## config.mk

```make
export PLATFORM = ihp-sg13g2
export DESIGN_NAME = mips_multicycle_core
export DESIGN_NICKNAME = d
export VERILOG_FILES = /design/src/rtl/mips_multicycle_core.sv
export SDC_FILE = /design/constraint.sdc
export NUM_CORES = 2
export LEC_CHECK = 0
export BUFFER_PORTS_ARGS = -buffer_cell sg13g2_buf_2
export CORE_MARGIN = 25
export CORE_UTILIZATION = 40
export DETAILED_ROUTE_END_ITERATION = 8
export PLACE_DENSITY = 0.55
export SLEW_MARGIN = 10
export SYNTH_ARGS = -nofsm -noshare
export SYNTH_HDL_FRONTEND = slang
export SYNTH_SLANG_ARGS = --single-unit
export TNS_END_PERCENT = 100
```

## constraint.sdc

```tcl
create_clock -name clk -period 6.9 [get_ports clk]
set_input_delay 1.035 -clock clk [delete_from_list [all_inputs] [get_ports clk]]
set_output_delay 1.035 -clock clk [all_outputs]
set_load 0.01 [all_outputs]
```

## src/rtl/mips_multicycle_core.sv

```systemverilog
// mips_multicycle_core: multi-cycle MIPS-subset core. Instructions and data share
// one valid/ready memory port, so any access may stall. Internal 32x32 register
// file with a combinational debug read port. Illegal opcodes park the core in TRAP.
module mips_multicycle_core #(
  parameter logic [31:0] RESET_PC = 32'h0000_0000,
  parameter int unsigned ADDR_W   = 32
) (
  input  logic              clk,
  input  logic              reset,
  output logic              mem_req,
  output logic              mem_we,
  output logic [ADDR_W-1:0] mem_addr,
  output logic [31:0]       mem_wdata,
  input  logic [31:0]       mem_rdata,
  input  logic              mem_ready,
  input  logic [4:0]        tb_add,
  output logic [31:0]       tb_da,
  output logic [31:0]       pc,
  output logic [31:0]       inst,
  output logic              trap
);

  localparam logic [5:0] OP_R    = 6'h00;
  localparam logic [5:0] OP_J    = 6'h02;
  localparam logic [5:0] OP_JAL  = 6'h03;
  localparam logic [5:0] OP_BEQ  = 6'h04;
  localparam logic [5:0] OP_BNE  = 6'h05;
  localparam logic [5:0] OP_ADDI = 6'h08;
  localparam logic [5:0] OP_SLTI = 6'h0A;
  localparam logic [5:0] OP_ANDI = 6'h0C;
  localparam logic [5:0] OP_ORI  = 6'h0D;
  localparam logic [5:0] OP_LW   = 6'h23;
  localparam logic [5:0] OP_SW   = 6'h2B;

  localparam logic [5:0] F_SLL = 6'h00;
  localparam logic [5:0] F_SRL = 6'h02;
  localparam logic [5:0] F_JR  = 6'h08;
  localparam logic [5:0] F_ADD = 6'h20;
  localparam logic [5:0] F_SUB = 6'h22;
  localparam logic [5:0] F_AND = 6'h24;
  localparam logic [5:0] F_OR  = 6'h25;
  localparam logic [5:0] F_SLT = 6'h2A;

  typedef enum logic [2:0] {
    FETCH,
    DECODE,
    EXEC,
    MEM,
    WB,
    TRAP
  } state_t;

  state_t      state, next_state;
  logic [31:0] regs [32];
  logic [31:0] a_reg, b_reg, alu_out, mdr, br_target;
  logic        run;
  logic [31:0] addr_full;
  logic        fire;

  // instruction fields
  logic [5:0]  op, funct;
  logic [4:0]  rs, rt, rd, shamt;
  logic [15:0] imm;
  logic [31:0] sext_imm, zext_imm, rf_rs, rf_rt, jump_target;
  logic        legal_op, is_jr, take_branch;
  logic [31:0] alu_res;
  logic        wr_en;
  logic [4:0]  wr_addr;
  logic [31:0] wr_data;

  assign op          = inst[31:26];
  assign rs          = inst[25:21];
  assign rt          = inst[20:16];
  assign rd          = inst[15:11];
  assign shamt       = inst[10:6];
  assign funct       = inst[5:0];
  assign imm         = inst[15:0];
  assign sext_imm    = {{16{imm[15]}}, imm};
  assign zext_imm    = {16'h0000, imm};
  assign rf_rs       = regs[rs];
  assign rf_rt       = regs[rt];
  assign jump_target = {pc[31:28], inst[25:0], 2'b00};
  assign is_jr       = (op == OP_R) && (funct == F_JR);
  assign take_branch = ((op == OP_BEQ) && (a_reg == b_reg)) ||
                       ((op == OP_BNE) && (a_reg != b_reg));

  assign tb_da     = (tb_add == 5'd0) ? '0 : regs[tb_add];
  assign trap      = (state == TRAP);
  assign mem_wdata = b_reg;
  assign mem_addr  = addr_full[ADDR_W-1:0] & ~ADDR_W'(3);
  assign fire      = mem_req && mem_ready;

  // opcode legality check for DECODE
  always_comb begin
    legal_op = 1'b0;
    case (op)
      OP_R, OP_J, OP_JAL, OP_BEQ, OP_BNE, OP_ADDI, OP_SLTI,
      OP_ANDI, OP_ORI, OP_LW, OP_SW: legal_op = 1'b1;
      default: legal_op = 1'b0;
    endcase
  end

  // ALU: operates on the latched operands, result captured in EXEC
  always_comb begin
    alu_res = '0;
    case (op)
      OP_R: begin
        case (funct)
          F_ADD:   alu_res = a_reg + b_reg;
          F_SUB:   alu_res = a_reg - b_reg;
          F_AND:   alu_res = a_reg & b_reg;
          F_OR:    alu_res = a_reg | b_reg;
          F_SLT:   alu_res = {31'b0, $signed(a_reg) < $signed(b_reg)};
          F_SLL:   alu_res = b_reg << shamt;
          F_SRL:   alu_res = b_reg >> shamt;
          default: alu_res = '0;
        endcase
      end
      OP_ADDI, OP_LW, OP_SW: alu_res = a_reg + sext_imm;
      OP_ANDI:               alu_res = a_reg & zext_imm;
      OP_ORI:                alu_res = a_reg | zext_imm;
      OP_SLTI:               alu_res = {31'b0, $signed(a_reg) < $signed(sext_imm)};
      default:               alu_res = '0;
    endcase
  end

  // write-back destination and source; unknown R functs execute as nop
  always_comb begin
    wr_en   = 1'b0;
    wr_addr = rt;
    wr_data = alu_out;
    case (op)
      OP_R: begin
        wr_addr = rd;
        case (funct)
          F_ADD, F_SUB, F_AND, F_OR, F_SLT, F_SLL, F_SRL: wr_en = 1'b1;
          default: wr_en = 1'b0;
        endcase
      end
      OP_ADDI, OP_ANDI, OP_ORI, OP_SLTI: wr_en = 1'b1;
      OP_LW: begin
        wr_en   = 1'b1;
        wr_data = mdr;
      end
      default: wr_en = 1'b0;
    endcase
  end

  // state register
  always_ff @(posedge clk) begin
    if (reset) state <= FETCH;
    else       state <= next_state;
  end

  // next-state and memory port control; run keeps the request low for the
  // first cycle after reset so a reset during a wait visibly drops mem_req
  always_comb begin
    next_state = state;
    mem_req    = 1'b0;
    mem_we     = 1'b0;
    addr_full  = pc;
    case (state)
      FETCH: begin
        mem_req = run;
        if (run && mem_ready) next_state = DECODE;
      end
      DECODE: begin
        if (!legal_op)                                  next_state = TRAP;
        else if ((op == OP_J) || (op == OP_JAL) || is_jr) next_state = FETCH;
        else                                            next_state = EXEC;
      end
      EXEC: begin
        if ((op == OP_BEQ) || (op == OP_BNE))    next_state = FETCH;
        else if ((op == OP_LW) || (op == OP_SW)) next_state = MEM;
        else                                     next_state = WB;
      end
      MEM: begin
        mem_req   = 1'b1;
        mem_we    = (op == OP_SW);
        addr_full = alu_out;
        if (mem_ready) next_state = (op == OP_SW) ? FETCH : WB;
      end
      WB:      next_state = FETCH;
      TRAP:    next_state = TRAP;
      default: next_state = FETCH;
    endcase
  end

  // datapath registers and register file
  always_ff @(posedge clk) begin
    if (reset) begin
      pc        <= RESET_PC;
      inst      <= '0;
      a_reg     <= '0;
      b_reg     <= '0;
      alu_out   <= '0;
      mdr       <= '0;
      br_target <= '0;
      run       <= 1'b0;
      regs      <= '{default: '0};
    end else begin
      run <= 1'b1;
      case (state)
        FETCH: begin
          if (fire) begin
            inst <= mem_rdata;
            pc   <= pc + 32'd4;
          end
        end
        DECODE: begin
          a_reg     <= rf_rs;
          b_reg     <= rf_rt;
          br_target <= pc + {sext_imm[29:0], 2'b00};
          if (op == OP_J) begin
            pc <= jump_target;
          end else if (op == OP_JAL) begin
            pc       <= jump_target;
            regs[31] <= pc;
          end else if (is_jr) begin
            pc <= rf_rs;
          end
        end
        EXEC: begin
          alu_out <= alu_res;
          if (take_branch) pc <= br_target;
        end
        MEM: begin
          if (fire && !mem_we) mdr <= mem_rdata;
        end
        WB: begin
          if (wr_en && (wr_addr != 5'd0)) regs[wr_addr] <= wr_data;
        end
        default: ;
      endcase
    end
  end

endmodule

```

---- After elaboration in Yosys (flattened, before gate mapping) ----
Index checks and enable logic that the tools add are counted.
operators by class
  bitwise operators ....................... 8
  $add $sub $neg .......................... 5
  shifts and indexed selects .............. 2
  magnitude comparators ................... 7
  muxes and demuxes ....................... 42
  equality and inequality tests ........... 34
  reduce and logical (&&, ||, !) cells .... 32
operators by type and width
  operator                                             number
  bitwise mux 1024 bit                                 1
  two-way mux 32 bit                                   18
  binary-select mux 32 bit (select 5 bit)              3
  one-hot mux 32 bit (7 select lines)                  1
  demux 32 bit (select 5 bit)                          1
  one-hot mux 32 bit (5 select lines)                  1
  adder 32 bit                                         3
  one-hot mux 32 bit (3 select lines)                  1
  one-hot mux 32 bit (2 select lines)                  1
  equality test 6 bit, second input constant           7
  adder 32 x 3 -> 32 bit, second input constant        1
  bitwise AND 32 x 16 -> 32 bit                        1
  bitwise AND 32 bit                                   1
  equality test 32 bit                                 1
  < comparator 32 x 16 -> 1 bit                        1
  < comparator 32 bit                                  1
  inequality test 32 bit                               1
  bitwise OR 32 x 16 -> 32 bit                         1
  bitwise OR 32 bit                                    1
  << shifter 32 x 5 -> 32 bit                          1
  right shift 32 x 5 -> 32 bit                         1
  subtractor 32 bit                                    1
  equality test 6 x 4 -> 1 bit, second input constant  5
  >= comparator 6 bit, second input constant           4
  other kinds (31)                                     72
word-level totals
  output and inout bits ................... 163
  flip-flop bits (word level) ............. 1,252
  word-level logic and storage cells ...... 172
  input port bits ......................... 40

---- Logic depth before layout (Yosys ltp) ----
  word-level depth ........................ 10
  depth in mapped cells ................... 20

---- Worst setup path before layout ----
Ideal clock, no wire load.
  path type ............................... in2out
  start point ............................. input tb_add[0]
  end point ............................... output tb_da[13]
  setup slack ............................. 3,407 ps
  data arrival time ....................... 2,458 ps
  buffers on the path ..................... 4
  data required time ...................... 5,865 ps
  stages on the path ...................... 7
  path through ............................ buf_1 buf_1 buf_1 buf_1 mux4_1 mux4_1 mux2_1
on the way
  longest elaborated chain between the ends .. 5
  elaborated cells on any way between the ends .. 6
  classes of those cells .................. mux (4); bitwise (1); reduce/logical (1)
ends and longest elaborated chain
  item                                                   RTL line  source
  from (decl)                                            16        input logic [4:0] tb_add,
  inverter 5 -> 6 bit (not written as such)              87        assign tb_da = (tb_add == 5'd0) ? '0 : regs[tb_add];
  binary-select mux 32 bit (select 5 bit)                87
  two-way mux 32 bit (not written as such) (2 in a row)  87
  two-way mux 32 bit *                                   87
  to (decl)                                              17        output logic [31:0] tb_da,
Every way passes the cells marked *; elsewhere a longest branch is shown, timed or not. The select of a mux whose other input is x is not followed.

---- Final worst setup path ----
  start point ............................. input tb_add[0]
  end point ............................... output tb_da[29]
Same word-level chain as after synthesis.

==> results.yml <==
clock_tree:
  cts.sinks: 1220
  cts_tree: "done"
  root_buffer: "buf_16"
  htree_num_levels: 5
  cts_buffers: 202
  postCtsHoldBufs: 0
  cts_resized: 0
  clk_pin_slew_ns: 0.02
  postCtsSetupBuffers: 0
  clk_latency_ns: 0.46
  clockBufferDepth: 4
route:
  route.final.wire_length_mm: 543
  vias: 83100
  route.detailed.drc: 0
  drtPass1Iterations: 5
  wl_metal2_mm: 246
  dr.first_iter.drc_count: 7363
  routed_via_density: 7.30
  avgRoutedWirePerCell_um: 47.7
  metal3_length_mm: 250
  drtAntennaViolNets: 0
  wl_metal4_mm: 43.9
worst_setup_path:
  rr_worst_depth: 16
  cp_num_cells: 11
  reg2reg_to: "regs[497]"
  startpoint_type: "input pin"
  crit_fanout: 8
  cp_cell_sequence: "buf_2 -> buf_1 -> buf_1 -> buf_1 -> buf_1 -> buf_1 -> buf_1 -> mux4_1 -> mux4_1 -> mux2_1 -> buf_2"
  crit_end: "tb_da[29]"
  cp.required_ns: 5.86
  setup.worst_path.start: "tb_add[0]"
  cpPeakStageDelay_ns: 0.37
  worst_r2r_startpoint: "inst[26]"
  slowest_stage: "buf_1"
  crit_family: "buffers and inverters"
  cp_common_cell: "buf_1"
  path_buf_inv: 8
  critPathKind: "input pin to output pin"
  rrSetupSlack_ns: 2.80
  arrival_ns: 3.98
  crit_path_end_kind: "output pin"
layout:
  finalNetCount: 11400
  final_area_um2: 181000
  layout_common_cells: "nor2_1, buf_1, dfrbpq_1, tiehi, nor3_1"
  top_register: "regs"
  area_growth_pct: 6.22
  nFillCells: 25500
  final_common_cell: "nor2_1"
  largest_register_ffs: 992
  drive_gt1_frac: 0.0383
synth:
  syn_inst: 10700
  synth_area_um2: 170000
  synth_cell_types: 40
  avgSynthCellArea_um2: 15.9
  yosys_register_bits: 1220
  synth_top_area_cell: "dfrbpq_1"
  synth.area.top_cells: "dfrbpq_1, mux4_1, nor2_1"
  synth_ff_type: "dfrbpq_1"
  ys_warn_count: 1
  yosys.area.top_type_share: 0.351
  synth-seq-area-share: 0.351
timing:
  drv_fanout: 2
  fin_crit_ns: 5.02
  slew_viol_final: 0
  tns_ns: 0
  worst_pin_slew_ns: 1.37
  fin_crit_sh: 0.727
  slew_headroom: 0.453
  timing.hold.ws_ns: 0.297
  worst_clock_skew_ns: 0.0191
  hold_violations: 0
  setup_viol: 0
  rsz0062_at_grt: "false"
  fmax_mhz: 199
power_and_ir_drop:
  total_power_w: 0.0184
  ir_drop_mv: 3.47
  p_per_area_nw_per_um2: 102
  power.leakage_nw: 16000
grt:
  grt_max_degree: 17
  grt_pass1_wl_mm: 745
  grt_pass1_vias: 79200
  grt.total_usage: 0.137
  antenna_found_initial: 9
  overflow: 0
placement:
  gp_congestion: 0.596
  dpl_cell_area_um2: 171000
  port_buffers: 200
  dp_hpwl_mm: 430
die:
  placementRows: 172
  die_area_um2: 493000
  core_area_um2: 423000
  initial_core_util: 0.402
  die_w_um: 702
  io_pins: 203
  tap_cells: 0
  die_y_um: 702
min_path:
  min_from: "br_target[1]"
  min_path_type: "register to register"
status:
  outcome: "finished, violations left"
  violations: "max-fanout violations"
job:
  drv_cap: 0
[how the worst min path moves through the flow]
stage / to / cells past startpoint
after detailed placement: br_target[9] / 2
after CTS: br_target[9] / 2
after global placement: br_target[10] / 2
after floorplan: br_target[25] / 2
after global routing: br_target[1] / 2
final: br_target[1] / 2
[synthesized netlist by cell type, types with 16 or more instances]
| cell type | n |
|---|---|
| nand2_1 | 528 |
| nor4_1 | 23 |
| o21ai_1 | 316 |
| nor2b_1 | 148 |
| a221oi_1 | 144 |
| a21o_1 | 100 |
| mux2_1 | 339 |
| and2_1 | 72 |
| xor2_1 | 44 |
| or2_1 | 73 |
| dfrbpq_1 | 1220 |
| or3_1 | 16 |
| nand3_1 | 89 |
| inv_1 | 154 |
| a22oi_1 | 202 |
| buf_8 | 59 |
| buf_4 | 115 |
| nand3b_1 | 19 |
| nor2_1 | 2214 |
| mux4_1 | 882 |
| xnor2_1 | 75 |
| nand2b_1 | 94 |
| buf_2 | 320 |
| nor3_1 | 892 |
| and4_1 | 17 |
| buf_1 | 1793 |
| nand4_1 | 44 |
| a21oi_1 | 647 |
[power breakdown]
part           switching, W  internal [W]
Sequential        0.0000544       0.00964
Combinational       0.00102      0.000883
Clock               0.00240       0.00441
Total               0.00347        0.0149
[worst register-to-register path, stage delays in order, from the launching register on]
cell,delay [ns]
dfrbpq_1,0.19
buf_1,0.20
nor3_1,0.22
and2_1,0.41
and2_1,0.20
a21oi_1,0.08
nand2_1,0.20
o21ai_1,0.14
or2_1,0.19
buf_1,0.16
buf_1,0.15
nor2_1,0.20
buf_1,0.45
buf_1,0.46
buf_1,0.47
nor2_1,0.10
nor3_1,0.14
[metrics by stage]
stage	std cells	utilization	setup WS, ns
6_report	11400	0.427	1.88
5_1_grt	11400	0.427	1.76
4_1_cts	11400	0.427	1.88
3_5_place_dp	11200	0.404	1.87
3_3_place_gp	11200	0.404	2.03
2_1_floorplan	11900	-	3.41
[final cells by class]
| type | count | area [um^2] | area share |
|---|---|---|---|
| Clock buffer | 209 | 9480 | 0.0524 |
| Antenna cell | 5 | 27.2 | 0.000151 |
| Timing Repair Buffer | 1553 | 11600 | 0.0644 |
| Sequential cell | 1220 | 59800 | 0.331 |
| Multi-Input combinational cell | 7023 | 90100 | 0.499 |
| Clock inverter | 1 | 10.9 | 0.0000602 |
| Tie cell | 1222 | 8870 | 0.0491 |
| Inverter | 154 | 838 | 0.00464 |
[layer usage]
layer,share of wire,track usage,up-vias
Metal1,-,-,38400
Metal2,0.45,0.310,40300
Metal3,0.46,0.227,4308
Metal4,0.081,0.0156,149
Metal5,0.0049,0.00166,-
[logic make-up (layout without fill, tap and decap cells)]
group | after synthesis | after routing | synth area share
compound gates | 1412 | 1412 | 0.0842
flops | 1220 | 1220 | 0.351
simple gates | 4271 | 4271 | 0.202
mux | 1221 | 1221 | 0.234
xor+xnor | 119 | 119 | 0.0102
other cells | 2 | 1227 | 0.0000853
buf+inv | 2451 | 1917 | 0.119
(Power assumes the default switching activity.)
